Note: the PDK is modified. The flow below ran on ASAP7 with modified .lib files, in which the cells' delays, pin capacitances and power were randomly rescaled. The results are therefore not those of the original ASAP7. The other PDK files (.lef, .gds, wire RC) are unchanged.

===== config.mk =====
export PLATFORM = asap7
export DESIGN_NAME = meter_bcd_timer
export DESIGN_NICKNAME = d
export VERILOG_FILES = /design/src/rtl/meter_pkg.sv /design/src/rtl/meter_bcd_timer_bcd_digit.sv /design/src/rtl/meter_bcd_timer.sv
export SDC_FILE = /design/constraint.sdc
export NUM_CORES = 1
export LEC_CHECK = 0
export BUFFER_PORTS_ARGS = -buffer_cell BUFx4_ASAP7_75t_R
export CAP_MARGIN = 20
export CELL_PAD_IN_SITES_DETAIL_PLACEMENT = 1
export CELL_PAD_IN_SITES_GLOBAL_PLACEMENT = 2
export CORE_UTILIZATION = 37
export CORNER = WC
export CTS_CLUSTER_DIAMETER = 30
export DETAILED_ROUTE_END_ITERATION = 10
export PLACE_DENSITY_LB_ADDON = 0.1
export REMOVE_ABC_BUFFERS = 1
export SKIP_LAST_GASP = 1
export SLEW_MARGIN = 20
export SYNTH_ARGS = -nofsm -noshare
export SYNTH_HDL_FRONTEND = slang
export SYNTH_HIERARCHICAL = 1
export SYNTH_MINIMUM_KEEP_SIZE = 0
export SYNTH_SLANG_ARGS = --single-unit
export WC_NLDM_LIB_FILES = /design/modified/asap7sc7p5t_AO_RVT_SS_nldm_211120.lib /design/modified/asap7sc7p5t_INVBUF_RVT_SS_nldm_220122.lib /design/modified/asap7sc7p5t_OA_RVT_SS_nldm_211120.lib /design/modified/asap7sc7p5t_SIMPLE_RVT_SS_nldm_211120.lib /design/modified/asap7sc7p5t_SEQ_RVT_SS_nldm_220123.lib

===== constraint.sdc =====
# times in ps, capacitances in fF
create_clock -name second_clk -period 3330 [get_ports second_clk]
set_input_delay 499.5 -clock second_clk [delete_from_list [all_inputs] [get_ports second_clk]]
set_output_delay 499.5 -clock second_clk [all_outputs]
set_load 0.5 [all_outputs]

===== src/rtl/meter_pkg.sv =====
// Shared constants for the meter countdown: add amounts, presets and BCD helper.
// Used by meter_bcd_timer (optional blink generation is enabled with METER_BLINK_EN).
package meter_pkg;

  typedef enum logic [1:0] {
    ADD_10  = 2'd0,
    ADD_180 = 2'd1,
    ADD_200 = 2'd2,
    ADD_550 = 2'd3
  } add_code_e;

  localparam logic [15:0] AMT_10_BCD  = 16'h0010;
  localparam logic [15:0] AMT_180_BCD = 16'h0180;
  localparam logic [15:0] AMT_200_BCD = 16'h0200;
  localparam logic [15:0] AMT_550_BCD = 16'h0550;

  localparam logic [15:0] PRESET_10_BCD  = 16'h0010;
  localparam logic [15:0] PRESET_205_BCD = 16'h0205;

  function automatic logic [15:0] add_amount(input logic [1:0] sel);
    logic [15:0] amt;
    amt = AMT_10_BCD;
    case (add_code_e'(sel))
      ADD_10:  amt = AMT_10_BCD;
      ADD_180: amt = AMT_180_BCD;
      ADD_200: amt = AMT_200_BCD;
      ADD_550: amt = AMT_550_BCD;
      default: amt = AMT_10_BCD;
    endcase
    return amt;
  endfunction

  // Elaboration-time conversion of integer parameters to packed BCD.
  function automatic logic [15:0] to_bcd(input int unsigned v);
    logic [15:0] r;
    int unsigned rest;
    r = '0;
    rest = v;
    for (int unsigned i = 0; i < 4; i++) begin
      r[4*i +: 4] = 4'(rest % 10);
      rest = rest / 10;
    end
    return r;
  endfunction

endpackage


===== src/rtl/meter_bcd_timer_bcd_digit.sv =====
// One BCD digit slice: decimal add with carry chain and decrement with borrow chain.
// Part of meter_bcd_timer (see METER_BLINK_EN in the top file).
module bcd_digit (
  input  logic [3:0] digit,
  input  logic [3:0] addend,
  input  logic       cin,
  output logic [3:0] sum,
  output logic       cout,
  input  logic       bin,
  output logic [3:0] diff,
  output logic       bout
);

  logic [4:0] raw;

  // raw - 10 modulo 16 equals raw[3:0] + 6, avoiding a 5-bit subtract.
  always_comb begin
    raw  = {1'b0, digit} + {1'b0, addend} + {4'b0, cin};
    cout = (raw > 5'd9);
    sum  = cout ? (raw[3:0] + 4'd6) : raw[3:0];
  end

  always_comb begin
    bout = bin & (digit == 4'd0);
    if (!bin)
      diff = digit;
    else if (digit == 4'd0)
      diff = 4'd9;
    else
      diff = digit - 4'd1;
  end

endmodule


===== src/rtl/meter_bcd_timer.sv =====
// Parking-meter style BCD countdown with add/preset requests and saturation.
// Define METER_BLINK_EN to generate the blank blink phase; otherwise blank is 0.
module meter_bcd_timer
  import meter_pkg::*;
#(
  parameter int unsigned SAT_MAX    = 9999,
  parameter int unsigned LOW_THRESH = 200
) (
  input  logic        second_clk,
  input  logic        reset,
  input  logic        add_valid,
  input  logic [1:0]  add_sel,
  output logic        add_ready,
  input  logic        load_valid,
  input  logic        load_sel,
  output logic [15:0] bcd,
  output logic        expired,
  output logic        low_time,
  output logic        blank
);

  localparam logic [15:0] SAT_BCD = to_bcd(SAT_MAX);
  localparam logic [15:0] LOW_BCD = to_bcd(LOW_THRESH);

  logic [15:0] amount;
  logic [15:0] sum_bcd;
  logic [15:0] dec_bcd;
  logic [15:0] next_bcd;
  logic [4:0]  carry;
  logic [4:0]  borrow;
  logic        saturate;

  assign amount    = add_amount(add_sel);
  assign carry[0]  = 1'b0;
  assign borrow[0] = 1'b1;

  for (genvar i = 0; i < 4; i++) begin : g_digit
    bcd_digit u_digit (
      .digit  (bcd[4*i +: 4]),
      .addend (amount[4*i +: 4]),
      .cin    (carry[i]),
      .sum    (sum_bcd[4*i +: 4]),
      .cout   (carry[i+1]),
      .bin    (borrow[i]),
      .diff   (dec_bcd[4*i +: 4]),
      .bout   (borrow[i+1])
    );
  end

  // Packed BCD orders the same as its decimal value, so a plain compare works.
  assign saturate  = carry[4] | (sum_bcd > SAT_BCD);
  assign add_ready = add_valid & ~load_valid & ~reset;
  assign expired   = (bcd == '0);
  assign low_time  = ~expired & (bcd < LOW_BCD);

  // A borrow out of the top digit means the count is already 0000: hold.
  always_comb begin
    next_bcd = bcd;
    if (load_valid)
      next_bcd = load_sel ? PRESET_205_BCD : PRESET_10_BCD;
    else if (add_valid)
      next_bcd = saturate ? SAT_BCD : sum_bcd;
    else if (!borrow[4])
      next_bcd = dec_bcd;
  end

  always_ff @(posedge second_clk) begin
    if (reset)
      bcd <= '0;
    else
      bcd <= next_bcd;
  end

`ifdef METER_BLINK_EN
  logic blank_q;
  logic next_expired;
  logic next_low;

  assign next_expired = (next_bcd == '0);
  assign next_low     = ~next_expired & (next_bcd < LOW_BCD);

  // Registered against the next count so blank lines up with bcd; a fresh
  // entry into the low window always starts the blink at 0.
  always_ff @(posedge second_clk) begin
    if (reset)
      blank_q <= 1'b0;
    else if (next_expired)
      blank_q <= 1'b1;
    else if (next_low)
      blank_q <= low_time ? ~blank_q : 1'b0;
    else
      blank_q <= 1'b0;
  end

  assign blank = blank_q;
`else
  assign blank = 1'b0;
`endif

endmodule


===== asap7_excerpts/config.mk =====
# Some lines of asap7/config.mk
# The design's config.mk overrides what is set with ?=.
export DONT_USE_CELLS          = *x1p*_ASAP7* *xp*_ASAP7*
export DONT_USE_CELLS          += SDF* ICG*
export PLACE_DENSITY ?= 0.60
export MIN_ROUTING_LAYER       ?= M2
export MIN_CLK_ROUTING_LAYER   ?= M4
export MAX_ROUTING_LAYER       ?= M7

===== asap7_excerpts/tech.lef =====
# Some lines of asap7/lef/asap7_tech_1x_201209.lef
LAYER M1
  TYPE ROUTING ;
  DIRECTION VERTICAL ;
  PITCH 0.036 ;
  WIDTH 0.018 ;
END M1
LAYER M2
  TYPE ROUTING ;
  DIRECTION HORIZONTAL ;
  WIDTH 0.018 ;
  PITCH 0.045 0.036 ;
END M2
LAYER M3
  TYPE ROUTING ;
  DIRECTION VERTICAL ;
  PITCH 0.036 ;
  WIDTH 0.018 ;
END M3
LAYER M4
  TYPE ROUTING ;
  DIRECTION HORIZONTAL ;
  PITCH 0.048 ;
  WIDTH 0.024 ;
END M4
LAYER M5
  TYPE ROUTING ;
  DIRECTION VERTICAL ;
  PITCH 0.048 ;
  WIDTH 0.024 ;
END M5
LAYER M6
  TYPE ROUTING ;
  DIRECTION HORIZONTAL ;
  PITCH 0.064 ;
  WIDTH 0.032 ;
END M6
LAYER M7
  TYPE ROUTING ;
  DIRECTION VERTICAL ;
  PITCH 0.064 ;
  WIDTH 0.032 ;
  TYPE ROUTING ;
  DIRECTION VERTICAL ;
END M7
# Some lines of asap7/lef/asap7sc7p5t_28_R_1x_220121a.lef
SITE asap7sc7p5t
  CLASS CORE ;
  SIZE 0.054 BY 0.270 ;
END asap7sc7p5t

===== asap7_excerpts/setRC.tcl =====
# Some lines of asap7/setRC.tcl
# Resistance in kohm and capacitance in fF, per um of wire. Final timing uses extracted values instead.
set_layer_rc -layer M2 -resistance 4.62311E-02 -capacitance 1.84542E-01
set_layer_rc -layer M3 -resistance 3.63251E-02 -capacitance 1.53955E-01
set_layer_rc -layer M4 -resistance 2.03083E-02 -capacitance 1.89434E-01
set_layer_rc -layer M5 -resistance 1.93005E-02 -capacitance 1.71593E-01
set_layer_rc -layer M6 -resistance 1.18619E-02 -capacitance 1.76146E-01
set_layer_rc -layer M7 -resistance 1.25311E-02 -capacitance 1.47030E-01
set_wire_rc -signal -resistance 3.23151E-02 -capacitance 1.73323E-01
set_wire_rc -clock -resistance 5.13971E-02 -capacitance 1.44549E-01

===== asap7_excerpts/modified/cells.lib =====
/* modified .lib (not the original values) */
/* An excerpt, not the whole library; the values are the modified ones that the flow read. Cells:
   for some kinds of gate, the type with the most instances after synthesis of run 1. Some cells of
   the worst setup path after layout of run 1 are included. Delay tables are given for some arcs of
   that path, cut to the rows and columns near its slews and loads. Where several tables fit an
   arc's edges, the slowest sets its delay; tables that set no delay on this path are left out. The
   other tables are samples, cut to their first index points. Units and nominal conditions, the same
   in each file, are given once. Everything else is left out. */
/* /design/modified/asap7sc7p5t_AO_RVT_SS_nldm_211120.lib (modified) */
library (asap7sc7p5t_AO_RVT_SS_nldm_211120) {
  delay_model : table_lookup;
  capacitive_load_unit (1,ff);
  leakage_power_unit : "1pW";
  time_unit : "1ps";
  voltage_unit : "1V";
  nom_voltage : 0.63;
  lu_table_template (delay_template_7x7_x1) {
    variable_1 : input_net_transition;
    variable_2 : total_output_net_capacitance;
  }
  power_lut_template (power_template_7x7_x1) {
    variable_1 : input_transition_time;
    variable_2 : total_output_net_capacitance;
  }
  cell (AO21x1_ASAP7_75t_R) {
    area : 0.08748;
    leakage_power () {
      value : 1196.68;
    }
    pin (Y) {
      direction : output;
      function : "(A1 * A2) + (B)";
      internal_power () {
        related_pin : "B";
        when : "(!A1 * !A2)";
        rise_power (power_template_7x7_x1) {
          index_1 ("5, 10, 20");
          index_2 ("0.72, 1.44, 2.88");
          values ( \
            "0.0627512, 0.0648098, 0.066383", \
            "0.0609335, 0.0630717, 0.0647936", \
            "0.0575915, 0.0594834, 0.0616256" \
          );
        }
      }
    }
    pin (A1) {
      direction : input;
      capacitance : 0.581392;
    }
    pin (A2) {
      direction : input;
      capacitance : 0.596925;
    }
    pin (B) {
      direction : input;
      capacitance : 0.597929;
    }
  }
  cell (AO21x2_ASAP7_75t_R) {
    area : 0.10206;
    pin (Y) {
      direction : output;
      function : "(A1 * A2) + (B)";
      timing () {
        related_pin : "B";
        timing_sense : positive_unate;
        timing_type : combinational;
        when : "(!A1 * A2)";
        cell_fall (delay_template_7x7_x1) {
          index_1 ("20, 40, 80");
          index_2 ("2.88, 5.76");
          values ( \
            "46.9495, 55.5923", \
            "51.828, 60.4108", \
            "60.0575, 68.8848" \
          );
        }
      }
    }
    pin (A1) {
      direction : input;
      capacitance : 0.581897;
    }
    pin (A2) {
      direction : input;
      capacitance : 0.598545;
    }
    pin (B) {
      direction : input;
      capacitance : 0.599225;
    }
  }
}
/* /design/modified/asap7sc7p5t_INVBUF_RVT_SS_nldm_220122.lib (modified) */
library (asap7sc7p5t_INVBUF_RVT_SS_nldm_211120) {
  lu_table_template (delay_template_7x7_x1) {
    variable_1 : input_net_transition;
    variable_2 : total_output_net_capacitance;
  }
  power_lut_template (power_template_7x7_x1) {
    variable_1 : input_transition_time;
    variable_2 : total_output_net_capacitance;
  }
  cell (BUFx2_ASAP7_75t_R) {
    area : 0.0729;
    leakage_power () {
      value : 1282.41;
    }
    pin (Y) {
      direction : output;
      function : "A";
    }
    pin (A) {
      direction : input;
      capacitance : 0.68884;
    }
  }
  cell (BUFx4_ASAP7_75t_R) {
    area : 0.10206;
    pin (Y) {
      direction : output;
      function : "A";
      timing () {
        related_pin : "A";
        timing_sense : positive_unate;
        timing_type : combinational;
        cell_fall (delay_template_7x7_x1) {
          index_1 ("5, 10, 20");
          index_2 ("2.88, 5.76");
          values ( \
            "61.6187, 70.2246", \
            "64.0914, 72.6934", \
            "69.5152, 78.1329" \
          );
        }
      }
    }
    pin (A) {
      direction : input;
      capacitance : 0.695484;
    }
  }
  cell (INVx1_ASAP7_75t_R) {
    area : 0.04374;
    leakage_power () {
      value : 671.8;
    }
    pin (Y) {
      direction : output;
      function : "!A";
      timing () {
        related_pin : "A";
        timing_sense : negative_unate;
        timing_type : combinational;
        cell_rise (delay_template_7x7_x1) {
          index_1 ("20, 40, 80");
          index_2 ("1.44, 2.88, 5.76");
          values ( \
            "20.6297, 30.1951, 49.1345", \
            "27.631, 38.013, 57.0072", \
            "37.0815, 51.4217, 72.6547" \
          );
        }
      }
      internal_power () {
        related_pin : "A";
        rise_power (power_template_7x7_x1) {
          index_1 ("5, 10, 20");
          index_2 ("0.72, 1.44");
          values ( \
            "0.11793, 0.119751", \
            "0.114559, 0.117154", \
            "0.110696, 0.112491" \
          );
        }
      }
    }
    pin (A) {
      direction : input;
      capacitance : 0.71767;
    }
  }
}
/* /design/modified/asap7sc7p5t_OA_RVT_SS_nldm_211120.lib (modified) */
library (asap7sc7p5t_OA_RVT_SS_nldm_211120) {
  lu_table_template (delay_template_7x7_x1) {
    variable_1 : input_net_transition;
    variable_2 : total_output_net_capacitance;
  }
  cell (OA211x2_ASAP7_75t_R) {
    area : 0.11664;
    pin (Y) {
      direction : output;
      function : "(A1 * B * C) + (A2 * B * C)";
      timing () {
        related_pin : "A1";
        timing_sense : positive_unate;
        timing_type : combinational;
        cell_rise (delay_template_7x7_x1) {
          index_1 ("80, 160, 320");
          index_2 ("1.44, 2.88");
          values ( \
            "65.9533, 73.247", \
            "82.4612, 89.9621", \
            "104.504, 112.691" \
          );
        }
      }
    }
    pin (A1) {
      direction : input;
      capacitance : 0.529446;
    }
    pin (A2) {
      direction : input;
      capacitance : 0.563242;
    }
    pin (B) {
      direction : input;
      capacitance : 0.426982;
    }
    pin (C) {
      direction : input;
      capacitance : 0.438933;
    }
  }
  cell (OAI21x1_ASAP7_75t_R) {
    area : 0.11664;
    leakage_power () {
      value : 1431.91;
    }
    pin (Y) {
      direction : output;
      function : "(!A1 * !A2) + (!B)";
    }
    pin (A1) {
      direction : input;
      capacitance : 1.20304;
    }
    pin (A2) {
      direction : input;
      capacitance : 1.02301;
    }
    pin (B) {
      direction : input;
      capacitance : 1.36605;
    }
  }
}
/* /design/modified/asap7sc7p5t_SIMPLE_RVT_SS_nldm_211120.lib (modified) */
library (asap7sc7p5t_SIMPLE_RVT_SS_nldm_211120) {
  lu_table_template (delay_template_7x7_x1) {
    variable_1 : input_net_transition;
    variable_2 : total_output_net_capacitance;
  }
  cell (AND3x1_ASAP7_75t_R) {
    area : 0.08748;
    leakage_power () {
      value : 723.744;
    }
    pin (Y) {
      direction : output;
      function : "(A * B * C)";
    }
    pin (A) {
      direction : input;
      capacitance : 0.658402;
    }
    pin (B) {
      direction : input;
      capacitance : 0.61336;
    }
    pin (C) {
      direction : input;
      capacitance : 0.612412;
    }
  }
  cell (AND5x2_ASAP7_75t_R) {
    area : 0.2916;
    pin (Y) {
      direction : output;
      function : "(A * B * C * D * E)";
      timing () {
        related_pin : "E";
        timing_sense : positive_unate;
        timing_type : combinational;
        cell_fall (delay_template_7x7_x1) {
          index_1 ("10, 20, 40");
          index_2 ("5.76, 11.52");
          values ( \
            "97.9144, 124.862", \
            "103.87, 130.792", \
            "117.447, 144.101" \
          );
        }
      }
    }
    pin (A) {
      direction : input;
      capacitance : 1.11698;
    }
    pin (B) {
      direction : input;
      capacitance : 1.06212;
    }
    pin (C) {
      direction : input;
      capacitance : 1.09478;
    }
    pin (D) {
      direction : input;
      capacitance : 1.05838;
    }
    pin (E) {
      direction : input;
      capacitance : 1.04168;
    }
  }
  cell (FAx1_ASAP7_75t_R) {
    area : 0.20412;
    leakage_power () {
      value : 1868.15;
    }
    pin (CON) {
      direction : output;
      function : "(!A * !B) + (!A * !CI) + (!B * !CI)";
    }
    pin (SN) {
      direction : output;
      function : "(A * B * !CI) + (A * !B * CI) + (!A * B * CI) + (!A * !B * !CI)";
    }
    pin (A) {
      direction : input;
      capacitance : 2.16903;
    }
    pin (B) {
      direction : input;
      capacitance : 2.3733;
    }
    pin (CI) {
      direction : input;
      capacitance : 1.80097;
    }
  }
  cell (MAJx2_ASAP7_75t_R) {
    area : 0.13122;
    pin (Y) {
      direction : output;
      function : "(A * B) + (A * C) + (B * C)";
      timing () {
        related_pin : "C";
        timing_sense : positive_unate;
        timing_type : combinational;
        when : "(!A * B)";
        cell_fall (delay_template_7x7_x1) {
          index_1 ("20, 40, 80");
          index_2 ("1.44, 2.88");
          values ( \
            "61.9877, 69.3879", \
            "69.2406, 76.6276", \
            "81.2029, 88.8385" \
          );
        }
      }
    }
    pin (A) {
      direction : input;
      capacitance : 0.717085;
    }
    pin (B) {
      direction : input;
      capacitance : 1.34964;
    }
    pin (C) {
      direction : input;
      capacitance : 1.13858;
    }
  }
  cell (NAND2x1_ASAP7_75t_R) {
    area : 0.08748;
    leakage_power () {
      value : 673.134;
    }
    pin (Y) {
      direction : output;
      function : "(!A) + (!B)";
      timing () {
        related_pin : "A";
        timing_sense : negative_unate;
        timing_type : combinational;
        cell_rise (delay_template_7x7_x1) {
          index_1 ("20, 40");
          index_2 ("0.72, 1.44");
          values ( \
            "29.4672, 36.4252", \
            "39.2186, 47.1872" \
          );
        }
      }
    }
    pin (A) {
      direction : input;
      capacitance : 0.832409;
    }
    pin (B) {
      direction : input;
      capacitance : 0.832;
    }
  }
  cell (NOR2x1_ASAP7_75t_R) {
    area : 0.08748;
    leakage_power () {
      value : 662.74;
    }
    pin (Y) {
      direction : output;
      function : "(!A * !B)";
      timing () {
        related_pin : "B";
        timing_sense : negative_unate;
        timing_type : combinational;
        cell_fall (delay_template_7x7_x1) {
          index_1 ("80, 160");
          index_2 ("1.44, 2.88");
          values ( \
            "61.9884, 81.6196", \
            "85.2414, 112.905" \
          );
        }
      }
    }
    pin (A) {
      direction : input;
      capacitance : 0.883793;
    }
    pin (B) {
      direction : input;
      capacitance : 0.898315;
    }
  }
  cell (OR2x2_ASAP7_75t_R) {
    area : 0.08748;
    leakage_power () {
      value : 1612.38;
    }
    pin (Y) {
      direction : output;
      function : "(A) + (B)";
      timing () {
        related_pin : "A";
        timing_sense : positive_unate;
        timing_type : combinational;
        cell_rise (delay_template_7x7_x1) {
          index_1 ("5, 10");
          index_2 ("1.44, 2.88, 5.76");
          values ( \
            "40.5522, 48.8009, 63.7303", \
            "43.4795, 51.7204, 66.6968" \
          );
        }
      }
    }
    pin (A) {
      direction : input;
      capacitance : 0.41627;
    }
    pin (B) {
      direction : input;
      capacitance : 0.428402;
    }
  }
  cell (TIEHIx1_ASAP7_75t_R) {
    area : 0.04374;
    leakage_power () {
      value : 0.970527;
    }
    pin (H) {
      direction : output;
      function : "1";
    }
  }
  cell (XNOR2x2_ASAP7_75t_R) {
    area : 0.16038;
    leakage_power () {
      value : 2099.17;
    }
    pin (Y) {
      direction : output;
      function : "(A * B) + (!A * !B)";
      timing () {
        related_pin : "A";
        timing_sense : positive_unate;
        timing_type : combinational;
        when : "B";
        cell_rise (delay_template_7x7_x1) {
          index_1 ("5, 10, 20");
          index_2 ("1.44, 2.88, 5.76");
          values ( \
            "54.784, 64.8944, 82.3635", \
            "57.0576, 67.1716, 84.6423", \
            "61.5386, 71.6341, 89.1103" \
          );
        }
      }
    }
    pin (A) {
      direction : input;
      capacitance : 1.05556;
    }
    pin (B) {
      direction : input;
      capacitance : 1.00479;
    }
  }
}
/* /design/modified/asap7sc7p5t_SEQ_RVT_SS_nldm_220123.lib (modified) */
library (asap7sc7p5t_SEQ_RVT_SS_nldm_220123) {
  lu_table_template (delay_template_7x7) {
    variable_1 : input_net_transition;
    variable_2 : total_output_net_capacitance;
  }
  power_lut_template (passive_power_template_7x1) {
    variable_1 : input_transition_time;
  }
  cell (DFFHQNx1_ASAP7_75t_R) {
    area : 0.2916;
    leakage_power () {
      value : 1668.57;
    }
    pin (QN) {
      direction : output;
      function : "IQN";
      timing () {
        related_pin : "CLK";
        timing_sense : non_unate;
        timing_type : rising_edge;
        cell_rise (delay_template_7x7) {
          index_1 ("5, 10, 20");
          index_2 ("0.72, 1.44, 2.88");
          values ( \
            "73.716, 81.8921, 95.2801", \
            "75.6495, 83.8201, 97.2143", \
            "79.5873, 87.7526, 101.142" \
          );
        }
      }
    }
    pin (CLK) {
      direction : input;
      capacitance : 0.401974;
      internal_power () {
        when : "(!D * !QN)";
        fall_power (passive_power_template_7x1) {
          index_1 ("5, 10, 20");
          values ( \
            "0.320424, 0.318931, 0.316022" \
          );
        }
      }
    }
    pin (D) {
      direction : input;
      capacitance : 0.472253;
    }
    ff (IQN,IQNN) {
      clocked_on : "CLK";
      next_state : "!D";
    }
  }
}

(results with the modified .lib)
* After elaboration in Yosys (flattened, before gate mapping)
Cells that the tools add are included.
Widths: inputs -> output; s select.
** Operators by class
- Add/subtract/negate cells :: 15
- Eq/ne operators :: 4
- Reductions and logical operators :: 12
- Mux-type cells :: 17
- Bitwise logic cells :: 10
- Order comparisons :: 6
** Operator list (count)
- $mux 16 :: 4
- $pmux 16 s4 :: 1
- $mux 4 :: 11
- $add 4x4->5 :: 4
- $gt 5x4->1 const B :: 4
- $add 4x3->4 const B :: 4
- $gt 16x16->1 const B :: 1
- $logic_not 16->1 :: 1
- $logic_not 4->1 :: 4
- $lt 16x10->1 const B :: 1
- $sub 4x1->4 const B :: 4
- $add 5x1->5 :: 3
- $mux 10 :: 1
- $reduce_bool 3->1 :: 3
- $and 1x1->1 :: 6
- $reduce_and 2->1 :: 3
- $eq 2x2->1 const B :: 2
- $ne 3x3->1 const B :: 1
- $not 1->1 :: 3
- $eq 2x1->1 const B :: 1
- $logic_not 2->1 :: 1
- $or 1x1->1 :: 1
** Storage, ports and cells
- Register bits :: 16
- Input bits :: 7
- Output and inout port bits :: 20
- Logic and storage cells :: 68

* Depth between registers and ports, before layout
Gate-level depths: netlist of run 1.
- Word-level depth :: 16
- Depth in mapped cells :: 40
- Gate-level depth less buffers :: 39

* Hierarchy
Netlist of run 1, hierarchy kept.
** Modules (own cells, without submodules)
- meter_bcd_timer :: sequential area each 4.666 um^2, cells an instance 164, times used 1, area an instance 18.254 um^2
- bcd_digit :: sequential area each 0.000 um^2, cells an instance 39, times used 4, area an instance 3.922 um^2

* Least setup slack after synthesis of run 1
OpenSTA, ideal clock, no wires.
- Kind :: input to register
- Start point :: input add_sel[1]
- End point :: register bcd[3]
- Required time :: 3298.1 ps
- Library setup time :: 31.9 ps
- Stages :: 34
- Setup slack :: 463.0 ps
- Buffers on the path :: 1
- Arrival :: 2835.1 ps
- Cells stage by stage :: INVx1 NOR2x1 NOR2x1 FAx1 INVx1 MAJx2 MAJx2 INVx1 FAx1 INVx1 OAI21x1 FAx1 INVx1 MAJx2 MAJx2 INVx1 FAx1 INVx1 OAI21x1 FAx1 INVx1 MAJx2 MAJx2 INVx1 FAx1 INVx1 OA211x2 AO21x2 AND2x4 AND5x2 NAND2x1 AND2x4 BUFx12f OA211x2
** Between the ends
- Elaborated cells on any way between the ends :: 24
- Those cells by class :: 8 x add/sub; 4 x order compare; 3 x eq/ne; 7 x mux; 1 x bitwise; 1 x reduce/logical
** RTL lines
- start: declaration :: line meter_bcd_timer.sv:12 : input logic [1:0] add_sel,
- $eq 2x2->1 (tied with other cells) :: line meter_pkg.sv:23 : case (add_code_e'(sel))
- $pmux 16 s4 (*) :: line meter_pkg.sv:23
- named net amount[9] :: line meter_bcd_timer.sv:25 : logic [15:0] amount;
- $add 4x4->5 (*) :: line meter_bcd_timer_bcd_digit.sv:18 : raw = {1'b0, digit} + {1'b0, addend} + {4'b0, cin};
- $add 5x1->5 (*) :: line meter_bcd_timer_bcd_digit.sv:18
- $gt 5x4->1 (*) :: line meter_bcd_timer_bcd_digit.sv:19 : cout = (raw > 5'd9);
- named net carry[3] :: line meter_bcd_timer.sv:29 : logic [4:0] carry;
- $add 5x1->5 (*) :: line meter_bcd_timer_bcd_digit.sv:18
- $add 4x3->4 / $gt 5x4->1 (equally long branches) :: line meter_bcd_timer_bcd_digit.sv:20, meter_bcd_timer_bcd_digit.sv:19
- $mux 4 (*) :: line meter_bcd_timer_bcd_digit.sv:20 : sum = cout ? (raw[3:0] + 4'd6) : raw[3:0];
- named net sum_bcd[15] :: line meter_bcd_timer.sv:26 : logic [15:0] sum_bcd;
- $gt 16x16->1 (*) :: line meter_bcd_timer.sv:51 : assign saturate = carry[4] | (sum_bcd > SAT_BCD);
- $or 1x1->1 (*) :: line meter_bcd_timer.sv:51
- $mux 16 (*) :: line meter_bcd_timer.sv:62 : next_bcd = saturate ? SAT_BCD : sum_bcd;
- $mux 16 (*) :: line meter_bcd_timer.sv:61 : else if (add_valid)
- $mux 16 (*) :: line meter_bcd_timer.sv:59 : if (load_valid)
- end signal: assignment :: line meter_bcd_timer.sv:71 : bcd <= next_bcd;
- end: declaration :: line meter_bcd_timer.sv:16 : output logic [15:0] bcd,
The timed path passes the listed nets; every way through them passes the cells marked *. The select of a mux whose other input is x is not followed.
A chain may end at the register's enable or synchronous reset.

* Final worst setup path of run 1
- Start point :: input add_sel[0]
- End point :: register bcd[0]
Same word-level chain as after synthesis.

* Use of the excerpt's cells after synthesis of run 1
** Cells by type
- INVx1 :: count 75, area of all instances 3.280 um^2
- AO21x1 :: count 37, area of all instances 3.237 um^2
- OAI21x1 :: count 18, area of all instances 2.100 um^2
- DFFHQNx1 :: count 16, area of all instances 4.666 um^2
- OA211x2 :: count 14, area of all instances 1.633 um^2
- OR2x2 :: count 14, area of all instances 1.225 um^2
- FAx1 :: count 12, area of all instances 2.449 um^2
- NAND2x1 :: count 11, area of all instances 0.962 um^2
- NOR2x1 :: count 10, area of all instances 0.875 um^2
- XNOR2x2 :: count 8, area of all instances 1.283 um^2
- MAJx2 :: count 8, area of all instances 1.050 um^2
- BUFx2 :: count 8, area of all instances 0.583 um^2
- AND3x1 :: count 6, area of all instances 0.525 um^2
- AO21x2 :: count 5, area of all instances 0.510 um^2
- AND5x2 :: count 2, area of all instances 0.583 um^2
- TIEHIx1 :: count 1, area of all instances 0.044 um^2
- types not in the excerpt (19) :: count 75, area of all instances 8.938 um^2
- all cells :: count 320, area of all instances 33.942 um^2

* Worst setup path after layout of run 1, arc by arc
Loads are pin plus wire capacitance. Wire resistance can move a delay away from a plain table lookup.
** Start of the path
- Kind :: input to register
- Arrival at the input port :: 499.5 ps
** Arcs
- BUFx4 :: timing arc A -> Y, edges fall -> fall, wire delay to the input 0.0 ps, input slew 0.1 ps, load 4.54 fF, arc delay 64.0 ps
- NOR2x1 :: timing arc A -> Y, edges fall -> rise, wire delay to the input 0.4 ps, input slew 39.0 ps, load 3.46 fF, arc delay 72.3 ps
- NOR2x1 :: timing arc B -> Y, edges rise -> fall, wire delay to the input 0.1 ps, input slew 102.6 ps, load 2.85 fF, arc delay 89.8 ps
- FAx1 :: timing arc B -> CON, edges fall -> rise, wire delay to the input 0.5 ps, input slew 93.5 ps, load 2.65 fF, arc delay 112.8 ps
- INVx1 :: timing arc A -> Y, edges rise -> fall, wire delay to the input 0.1 ps, input slew 155.7 ps, load 1.24 fF, arc delay 41.4 ps
- MAJx2 :: timing arc C -> Y, edges fall -> fall, wire delay to the input 0.1 ps, input slew 46.6 ps, load 1.19 fF, arc delay 68.8 ps
- MAJx2 :: timing arc C -> Y, edges fall -> fall, wire delay to the input 0.1 ps, input slew 25.1 ps, load 0.74 fF, arc delay 60.2 ps
- INVx1 :: timing arc A -> Y, edges fall -> rise, wire delay to the input 0.1 ps, input slew 23.3 ps, load 1.89 fF, arc delay 24.7 ps
- FAx1 :: timing arc CI -> CON, edges rise -> fall, wire delay to the input 0.2 ps, input slew 34.4 ps, load 5.04 fF, arc delay 92.5 ps
- FAx1 :: timing arc CON -> SN, edges fall -> rise, wire delay to the input 0.0 ps, input slew 158.1 ps, load 2.14 fF, arc delay 97.3 ps
- BUFx2 :: timing arc A -> Y, edges rise -> rise, wire delay to the input 0.2 ps, input slew 161.2 ps, load 1.81 fF, arc delay 96.9 ps
- INVx1 :: timing arc A -> Y, edges rise -> fall, wire delay to the input 0.1 ps, input slew 38.1 ps, load 1.79 fF, arc delay 25.6 ps
- [19 not listed]
- FAx1 :: timing arc CON -> SN, edges fall -> rise, wire delay to the input 0.0 ps, input slew 154.5 ps, load 1.70 fF, arc delay 86.9 ps
- BUFx2 :: timing arc A -> Y, edges rise -> rise, wire delay to the input 0.1 ps, input slew 136.4 ps, load 1.93 fF, arc delay 91.0 ps
- BUFx2 :: timing arc A -> Y, edges rise -> rise, wire delay to the input 0.1 ps, input slew 37.8 ps, load 1.55 fF, arc delay 56.3 ps
- BUFx2 :: timing arc A -> Y, edges rise -> rise, wire delay to the input 0.1 ps, input slew 27.8 ps, load 1.56 fF, arc delay 51.1 ps
- INVx1 :: timing arc A -> Y, edges rise -> fall, wire delay to the input 0.1 ps, input slew 27.5 ps, load 1.73 fF, arc delay 21.7 ps
- OA211x2 :: timing arc B -> Y, edges fall -> fall, wire delay to the input 0.1 ps, input slew 24.8 ps, load 0.69 fF, arc delay 62.2 ps
- AO21x2 :: timing arc B -> Y, edges fall -> fall, wire delay to the input 0.1 ps, input slew 27.5 ps, load 3.24 fF, arc delay 49.7 ps
- AND2x4 :: timing arc A -> Y, edges fall -> fall, wire delay to the input 0.5 ps, input slew 27.6 ps, load 1.06 fF, arc delay 59.3 ps
- AND5x2 :: timing arc E -> Y, edges fall -> fall, wire delay to the input 0.1 ps, input slew 20.7 ps, load 1.52 fF, arc delay 84.5 ps
- NAND2x1 :: timing arc A -> Y, edges fall -> rise, wire delay to the input 0.0 ps, input slew 30.1 ps, load 1.22 fF, arc delay 39.5 ps
- AND2x4 :: timing arc B -> Y, edges rise -> rise, wire delay to the input 0.1 ps, input slew 44.4 ps, load 16.57 fF, arc delay 109.0 ps
- OA211x2 :: timing arc A1 -> Y, edges rise -> rise, wire delay to the input 1.7 ps, input slew 121.4 ps, load 0.78 fF, arc delay 71.1 ps
** At the end point
- Arrival :: 3242.7 ps
- Required time :: 3415.3 ps
- Setup slack :: 172.6 ps

(results with the modified .lib)
==> metrics.md, run 1 <==
| Metric | Value |
|---|---|
| Status | `finished clean` |
| DR iter-0 viols | `36` |
| M3 usage | `0.146` |
| Vias/cell | `6.05` |
| Hold Path Class | `reg -> reg` |
| Synth warnings | `36` |
| # IOs | `27` |
| Slew Viols, Final | `0` |
| CP max stage cell | `FAx1` |
| Post-CTS resize count | `0` |
| Share of cells above drive strength 1 | `0.357` |
| GRT Total Usage | `0.0693` |
| Antenna-violating nets left | `0` |
| Setup total negative slack | `0 ps` |
| Placed cell count | `between 400 and 500` |
| Synthesized instance count | `320` |
| Total power draw | `between 80 and 90 uW` |
| Fin cells | `445` |
| Total Nets Final | `slightly below 400` |
| CP Launch Type | `input port` |
| Chip Height | `approximately 12 um` |
| Inserted Clock Buffers | `3` |
| GRT busiest layer | `M2` |
| Sequential element share of the synthesized area | `0.137` |
| Number of global-route vias before repair | `~2700` |
| Max reg flops | `16` |
| VDD IR max | `0.659 mV` |
| Worst-path clk slew | `69 ps` |
| Worst-Margin Slew | `237 ps` |
| Clk buf depth | `2` |
| Port buffer count | `25` |
| Final min period | `around 3200 ps` |
| M4 usage | `0.0110` |
| Hold-fix buffers, CTS | `0` |
| Critical path required time | `roughly 3400 ps` |
| Period utilization | `0.948` |
| Top Registers | `bcd: 16 flops` |
| CP Buf/Inv Count | `17` |
| Post-synthesis cell type count | `35` |
| Reg with most FFs | `bcd` |
| TritonCTS Sinks | `16` |
| Slew headroom | `0.260` |
| Crit path top cell by count | `INVx1` |
| Drt drc | `0` |
| Die width | `11.6 um` |
| Worst Path Arrival | `3243 ps` |
| Synthesized cell area | `~34 um2` |
| Avg Inst Size Synth | `0.106 um2` |
| M2 usage | `0.163` |
| Max-cap violations | `0` |
| Starting Density | `0.378` |
| CTS tree | `built` |
| Worst Setup End Kind | `flip-flop` |
| Dpl hpwl | `614 um` |
| Rows | `35` |
| Fin. Hold Viols | `0` |
| Worst path max stage delay | `210 ps` |
| Setup Viol. Count Final | `0` |
| Core box area | `around 90 um2` |
| Post-CTS Setup Inserts | `0` |
| RSZ-0062 raised after global routing | `no` |
| Die ar. | `about 130 um2` |
| Max H-tree Level | `1` |
| Filler cells | `around 700` |
| Drt total wl | `741 um` |
| Critical path's top delay family | `adder cells` |
| Global-route wire length before repair | `between 1 and 1.5 mm` |
| P per Cell Area | `2250 nW/um2` |
| Highest clock rate | `about 320 MHz` |
| Total number of vias | `about 2700` |
| Ant diodes | `0` |
| Area Overhead vs Synth | `17.9%` |
| Latest clock arrival within the worst-skew pair | `110 ps` |
| Largest net degree at the start of global routing | `22` |
| Worst-path fanout max | `16` |
| Worst hold margin | `119 ps` |
| Final Skew | `about 8.6 ps` |
| Worst setup path category | `in -> reg` |
| Root cell of the clock tree | `BUFx2` |
| RD Place Congestion | `0.534` |
| Total gr overflow | `0` |
| Detailed-route wire length per cell | `roughly 1.7 um` |
| Drt pass-1 iters | `4` |
| Leak pwr | `around 0.33 uW` |
| Yosys reg bits | `16` |
[layout make-up]
| type | instances | area (um2) | area share |
|---|---|---|---|
| Multi-Input combinational cell | 214 | 24.8 | 0.620 |
| Sequential cell | 16 | 4.67 | 0.117 |
| Timing Repair Buffer | 42 | 3.79 | 0.0947 |
| Inverter | 79 | 3.51 | 0.0878 |
| Tap cell | 70 | 2.04 | 0.0510 |
| Tie cell | 20 | 0.875 | 0.0219 |
| Clock buffer | 4 | 0.306 | 0.00765 |
[placed cells by master, fill, tap and decap left out, types with 6 or more instances in the layout]
cell type / instances
NOR2x1: 10
NOR2x2: 6
OAI21x1: 18
MAJx2: 8
BUFx2: 20
OAI22x1: 8
AO21x1: 37
OR4x1: 8
DFFHQNx1: 16
AND3x1: 6
BUFx4: 25
NAND2x1: 11
OA211x2: 14
FAx1: 12
INVx1: 75
OA21x2: 12
TIELOx1: 17
XNOR2x2: 8
OR2x2: 14
[cell usage after synthesis]
library cell	n	area, um2
AND5x1	2	0.233
AO221x1	1	0.146
AND2x2	5	0.437
TIEHIx1	1	0.0437
NOR2x1	10	0.875
NAND2x1	11	0.962
MAJx2	8	1.05
TIELOx1	1	0.0437
INVx1	75	3.28
OA211x2	14	1.63
OA21x2	12	1.22
AO21x2	5	0.510
OR5x1	4	0.467
OR3x1	1	0.0875
AND3x2	4	0.408
BUFx2	8	0.583
NOR2x2	6	0.875
INVx2	4	0.233
XNOR2x2	8	1.28
AOI21x1	4	0.467
AO21x1	37	3.24
BUFx12f	1	0.262
AND4x1	3	0.306
AND2x4	2	0.292
FAx1	12	2.45
OR4x1	8	0.816
OAI21x1	18	2.10
DFFHQNx1	16	4.67
OAI22x1	8	1.17
XNOR2x1	4	0.700
XOR2x2	4	0.642
AND5x2	2	0.583
AO22x1	1	0.131
OR2x2	14	1.22
AND3x1	6	0.525
[cell families (layout without fill, tap and decap cells)]
family,count (synthesis),after routing,share of synthesized area
flops,16,16,0.137
fa+ha+maj,20,20,0.103
compound gates,100,100,0.313
other cells,2,20,0.00258
buf+inv,88,125,0.128
xor+xnor,16,16,0.0773
simple gates,78,78,0.238
[worst reg2reg max path, delay by kind of cell (launching register included)]
family                     cells  stage delay, ps
AOI/OAI and AO/OA              6             271
adders and majority gates     13            1265
buffers and inverters         22            1080
DFF                            1             117
and+or+nand+nor                4             293
[path summary, 6_finish.rpt]
kind	cells past startpoint	to	from	slack, ps
setup / recovery	40	bcd[0]	add_sel[0]	173
hold / removal	2	bcd[2]	bcd[2]	119
setup reg to reg	45	bcd[0]	bcd[3]	281
hold reg to reg	2	bcd[2]	bcd[2]	119
[layer usage]
layer	wire, um	part of all wire
M2	333	0.45
M3	365	0.49
M4	28	0.038
M5	14	0.019
M6	0	0
M7	0	0
[through the flow]
step	setup WS, ps	instance area (um2)	util
detailed placement	47.4	39.7	0.442
global placement	281	38.9	0.433
floorplan	482	33.9	-
finish	173	40.0	0.446
CTS	157	40.0	0.446
global route	67.5	40.0	0.446
[where the power goes]
| part | switching [uW] | leakage, uW | internal (uW) |
|---|---|---|---|
| combinational | 42.3 | 0.302 | 37.5 |
| sequential | 1.76 | 0.0226 | 5.43 |
| clock | 1.48 | 0.00289 | 1.12 |
No activity file was read; power rests on OpenSTA's default activity.
==> run 2, diff against run 1 <==
Settings changed: GPL_TIMING_DRIVEN set to 0.
(results with the modified .lib)
==> metrics.md, run 2 (same netlist as run 1, synthesis figures left out) <==
| Metric | Value |
|---|---|
| Status | `finished clean (unchanged)` |
| Worst Setup End Kind | `flip-flop (unchanged)` |
| Reg with most FFs | `bcd (unchanged)` |
| Critical path's top delay family | `adder cells (unchanged)` |
| Drt drc | `0 (unchanged)` |
| Most common cell after layout, fill and taps aside | `INVx1 (unchanged)` |
| Commonest non-fill, non-tap cells in the layout | `INVx1 (75), BUFx2 (43), AO21x1 (37), BUFx4 (25), OAI21x1 (18) (was INVx1 (75), AO21x1 (37), BUFx4 (25), BUFx2 (20), OAI21x1 (18))` |
| Die width | `11.6 um (unchanged)` |
| Worst-Margin Slew | `240 ps (was 237 ps)` |
| Share of cells above drive strength 1 | `0.399 (was 0.357)` |
| Largest net degree at the start of global routing | `21 (was 22)` |
| GRT busiest layer | `M2 (unchanged)` |
| Chip Height | `11.6 um (unchanged)` |
| M3 usage | `0.153 (was 0.146)` |
| Core box area | `89.8 um2 (unchanged)` |
| Fin. Hold Viols | `0 (unchanged)` |
| Inserted Clock Buffers | `3 (unchanged)` |
| RD Place Congestion | `0.520 (was 0.534)` |
| Post-CTS Setup Inserts | `0 (unchanged)` |
| Register Area | `4.67 um2 (unchanged)` |
| Max H-tree Level | `1 (unchanged)` |
| # IOs | `27 (unchanged)` |
| Root cell of the clock tree | `BUFx2 (unchanged)` |
| Worst hold margin | `116 ps (was 119 ps)` |
| RSZ-0062 raised after global routing | `no (unchanged)` |
| Global-route wire length before repair | `1.28 mm (was 1.23 mm)` |
| FF-to-FF Start | `bcd[1] (was bcd[3])` |
| Worst-path clk slew | `65 ps (was 69 ps)` |
| Drt total wl | `763 um (was 741 um)` |
| Port buffer count | `25 (unchanged)` |
| Max reg flops | `16 (unchanged)` |
| Latest clock arrival within the worst-skew pair | `110 ps (about the same)` |
| Post-CTS resize count | `0 (unchanged)` |
| Worst setup path category | `in -> reg (unchanged)` |
| Hold Path Class | `reg -> reg (unchanged)` |
| Vias/cell | `5.94 (was 6.05)` |
| Worst Path Arrival | `3235 ps (was 3243 ps)` |
| Hold_sp | `bcd[14] (was bcd[2])` |
| CP max stage cell | `FAx1 (unchanged)` |
| Final min period | `3152 ps (was 3157 ps)` |
| Filler cells | `709 (was 692)` |
| Total Nets Final | `421 (was 395)` |
| CP Launch Type | `input port (unchanged)` |
| Total number of vias | `2799 (was 2691)` |
| Antenna-violating nets left | `0 (unchanged)` |
| M2 usage | `0.167 (was 0.163)` |
| Ant diodes | `0 (unchanged)` |
| Multi-input logic area | `24.8 um2 (unchanged)` |
| Reg2reg setup slack | `281 ps (about the same)` |
| TritonCTS Sinks | `16 (unchanged)` |
| Area Overhead vs Synth | `23.6% (was 17.9%)` |
| Clk buf depth | `2 (unchanged)` |
| CP Buf/Inv Count | `18 (was 17)` |
| Setup Viol. Count Final | `0 (unchanged)` |
| Max-cap violations | `0 (unchanged)` |
| Crit path top cell by count | `BUFx2 (was INVx1)` |
| Starting Density | `0.378 (unchanged)` |
| Drt pass-1 iters | `3 (was 4)` |
| Total gr overflow | `0 (unchanged)` |
| Endpoint, Worst Hold | `bcd[14] (was bcd[2])` |
| Worst-path fanout max | `16 (unchanged)` |
| Worst Reg2Reg Path Length in Cells | `46 (was 45)` |
| DR iter-0 viols | `58 (was 36)` |
| Critical path required time | `3413 ps (was 3415 ps)` |
| GRT Total Usage | `0.0709 (was 0.0693)` |
| CTS tree | `built (unchanged)` |
| Rows | `35 (unchanged)` |
| Hold Path Stages | `2 (unchanged)` |
| Period utilization | `0.947 (was 0.948)` |
| Final Skew | `10.6 ps (was 8.61 ps)` |
| Die ar. | `134 um2 (unchanged)` |
| Detailed-route wire length per cell | `1.62 um (was 1.67 um)` |
| Crit. Startpoint | `add_sel[0] (unchanged)` |
| Worst path max stage delay | `201 ps (was 210 ps)` |
| Highest clock rate | `317 MHz (about the same)` |
| Slew headroom | `0.249 (was 0.260)` |
| Reg-to-reg endpoint | `bcd[7] (was bcd[0])` |
| Hold-fix buffers, CTS | `0 (unchanged)` |
| Number of global-route vias before repair | `2843 (was 2735)` |
| Dpl hpwl | `651 um (was 614 um)` |
| M4 usage | `0.00743 (was 0.0110)` |
| Slew Viols, Final | `0 (unchanged)` |
| Top Registers | `bcd: 16 flops (unchanged)` |
run 2: changes by cell type in the layout (fill, tap and decap cells not counted), sizes merged:
cell | previous run | this run
BUF | 46 | 72
run 2: layout make-up:
cell class | instances | area share
timing repair buffer | 68 | 0.137
tie | 20 | 0.0208
sequential | 16 | 0.111
clock buffer | 4 | 0.00730
inverter | 79 | 0.0837
multi-input combinational | 214 | 0.592
tap | 70 | 0.0486
run 2: worst max-delay path by stage:
stage                         end  slack [ps]  cells past startpoint
after floorplan            bcd[0]         482                     33
after global placement     bcd[0]         210                     33
after detailed placement   bcd[7]          -8                     42
after CTS                 bcd[12]         108                     42
after global routing       bcd[3]          52                     40
final                     bcd[12]         178                     40
run 2: stage by stage:
step	util	std cells	cell area, um2	worst slack, ps	setup TNS [ps]
final	0.467	471	42.0	178	0
after global routing	0.467	471	42.0	51.8	0
after CTS	0.466	469	41.8	108	0
after detailed placement	0.462	465	41.5	-8.37	-63.5
after global placement	0.428	424	38.5	210	0
after floorplan	-	329	33.9	482	0
run 2: worst reg2reg max path, delay by kind of cell, from the launching register on:
family          cells  stage delay [ps]
compound gates      6              283
flops               1              110
buf+inv            23             1185
simple gates        6              381
fa+ha+maj          11             1071
run 2: metal layers:
layer	vias up	wire length [um]	share of wire
M7	-	0	0
M5	0	12	0.016
M6	0	0	0
M1	1171	-	-
M2	1539	341	0.45
M3	76	381	0.50
M4	13	26	0.034
Power of run 2 is left out: the tool's default activity adds up to more than one toggle a clock period on the data nets, which glitch-free logic cannot reach.
==> run 3, diff against run 2 <==
Settings changed: RECOVER_POWER set to 100.
(results with the modified .lib)
==> metrics.md, run 3 (same netlist as run 1, synthesis figures left out) <==
| Metric | Value |
|---|---|
| Dpl hpwl | `651 um (unchanged)` |
| Placed cell count | `465 (unchanged)` |
| CP max stage cell | `FAx1 (unchanged)` |
| Clk buf depth | `2 (unchanged)` |
| Final min period | `3174 ps (was 3152 ps)` |
| Vias/cell | `5.97 (was 5.94)` |
| Period utilization | `0.953 (was 0.947)` |
| Latest clock arrival within the worst-skew pair | `109 ps (was 110 ps)` |
| # IOs | `27 (unchanged)` |
| GRT Total Usage | `0.0709 (unchanged)` |
| Total Nets Final | `421 (unchanged)` |
| Setup Viol. Count Final | `0 (unchanged)` |
| Max reg flops | `16 (unchanged)` |
| Core box area | `89.8 um2 (unchanged)` |
| Max H-tree Level | `1 (unchanged)` |
| TritonCTS Sinks | `16 (unchanged)` |
| CP Launch Type | `input port (unchanged)` |
| Final Skew | `9.90 ps (was 10.6 ps)` |
| Die width | `11.6 um (unchanged)` |
| Worst-path fanout max | `16 (unchanged)` |
| Worst hold margin | `117 ps (was 116 ps)` |
| DR iter-0 viols | `62 (was 58)` |
| Hold Path Class | `reg -> reg (unchanged)` |
| Largest net degree at the start of global routing | `21 (unchanged)` |
| RD Place Congestion | `0.520 (unchanged)` |
| Post-Place Worst Slack | `-8.37 ps (unchanged)` |
| Highest clock rate | `315 MHz (was 317 MHz)` |
| Chip Height | `11.6 um (unchanged)` |
| Post-CTS Setup Inserts | `0 (unchanged)` |
| Critical path required time | `3413 ps (about the same)` |
| Worst Setup End Kind | `flip-flop (unchanged)` |
| Filler cells | `710 (was 709)` |
| DR top layer | `M5 (unchanged)` |
| Detailed-route wire length per cell | `1.62 um (about the same)` |
| Hold-fix buffers, CTS | `0 (unchanged)` |
| Most common cell after layout, fill and taps aside | `INVx1 (unchanged)` |
| DR WL M3 | `381 um (unchanged)` |
| Total gr overflow | `0 (unchanged)` |
| Worst setup path category | `in -> reg (unchanged)` |
| Ant diodes | `0 (unchanged)` |
| Inserted Clock Buffers | `3 (unchanged)` |
| Fin. Hold Viols | `0 (unchanged)` |
| Worst Path Arrival | `3256 ps (was 3235 ps)` |
| Max-cap violations | `0 (unchanged)` |
| M4 wire len | `33 um (was 26 um)` |
| Crit path top cell by count | `BUFx2 (unchanged)` |
| Drt drc | `0 (unchanged)` |
| Commonest non-fill, non-tap cells in the layout | `INVx1 (75), BUFx2 (44), AO21x1 (37), BUFx4 (24), OAI21x1 (18) (was INVx1 (75), BUFx2 (43), AO21x1 (37), BUFx4 (25), OAI21x1 (18))` |
| Die ar. | `134 um2 (unchanged)` |
| Fin cells | `471 (unchanged)` |
| Worst-path clk slew | `65 ps (about the same)` |
| RSZ-0062 raised after global routing | `no (unchanged)` |
| Port buffer count | `25 (unchanged)` |
| Reg with most FFs | `bcd (unchanged)` |
| Antenna-violating nets left | `0 (unchanged)` |
| Rows | `35 (unchanged)` |
| Worst-Margin Slew | `240 ps (about the same)` |
| Starting Density | `0.378 (unchanged)` |
| Slew headroom | `0.250 (was 0.249)` |
| Post-route setup slack | `156 ps (was 178 ps)` |
| Worst path max stage delay | `190 ps (was 201 ps)` |
| CTS tree | `built (unchanged)` |
| M2 wire length | `336 um (was 341 um)` |
| Root cell of the clock tree | `BUFx2 (unchanged)` |
| Share of cells above drive strength 1 | `0.394 (was 0.399)` |
| Drt total wl | `765 um (was 763 um)` |
| Area Overhead vs Synth | `22.9% (was 23.6%)` |
| Post-CTS resize count | `0 (unchanged)` |
| Top Registers | `bcd: 16 flops (unchanged)` |
| Global-route wire length before repair | `1.28 mm (unchanged)` |
| Drt pass-1 iters | `3 (unchanged)` |
| Status | `finished clean (unchanged)` |
| Number of global-route vias before repair | `2843 (unchanged)` |
| Slew Viols, Final | `0 (unchanged)` |
| Total number of vias | `2814 (was 2799)` |
[run 3: cell types whose count changed in the layout (fill, tap and decap cells not counted)]
cell / previous run / this run
AND5x1: 2 / 3
AND5x2: 2 / 1
BUFx2: 43 / 44
BUFx4: 25 / 24
NOR2x1: 10 / 11
NOR2x2: 6 / 5
[run 3: worst paths after layout]
check / from / end / slack [ps] / cells after the start
max: add_sel[0] / bcd[12] / 156 / 40
min: bcd[14] / bcd[14] / 117 / 2
max reg2reg: bcd[1] / bcd[7] / 262 / 46
min reg2reg: bcd[14] / bcd[14] / 117 / 2
[run 3: per-stage QoR]
| step | cell area (um2) | util | setup TNS, ps |
|---|---|---|---|
| finish | 41.7 | 0.464 | 0 |
| global route | 41.7 | 0.464 | 0 |
| CTS | 41.8 | 0.466 | 0 |
| detailed placement | 41.5 | 0.462 | -63.5 |
| global placement | 38.5 | 0.428 | 0 |
| floorplan | 33.9 | - | 0 |
[run 3: critical path, delay by kind of cell]
kind,cells,cell delay [ps]
adder cells (fa/ha/maj),10,1053
buffers and inverters,18,939
AND/OR/NAND/NOR,6,487
AO/OA/AOI/OAI,6,270
[run 3: area by class of cell]
class	instances	area, um2	share of cell area
Tap cell	70	2.04	0.0490
Inverter	79	3.51	0.0843
Multi-Input combinational cell	214	24.6	0.590
Clock buffer	4	0.306	0.00734
Sequential cell	16	4.67	0.112
Timing Repair Buffer	68	5.70	0.137
Tie cell	20	0.875	0.0210
[run 3: layer usage]
metal,global-route usage,up-vias
M1,-,1171
M2,0.167,1541
M3,0.153,89
M4,0.00743,13
M5,0.0129,0
M6,0,0
M7,0,-
Power of run 3 is left out for the same reason.
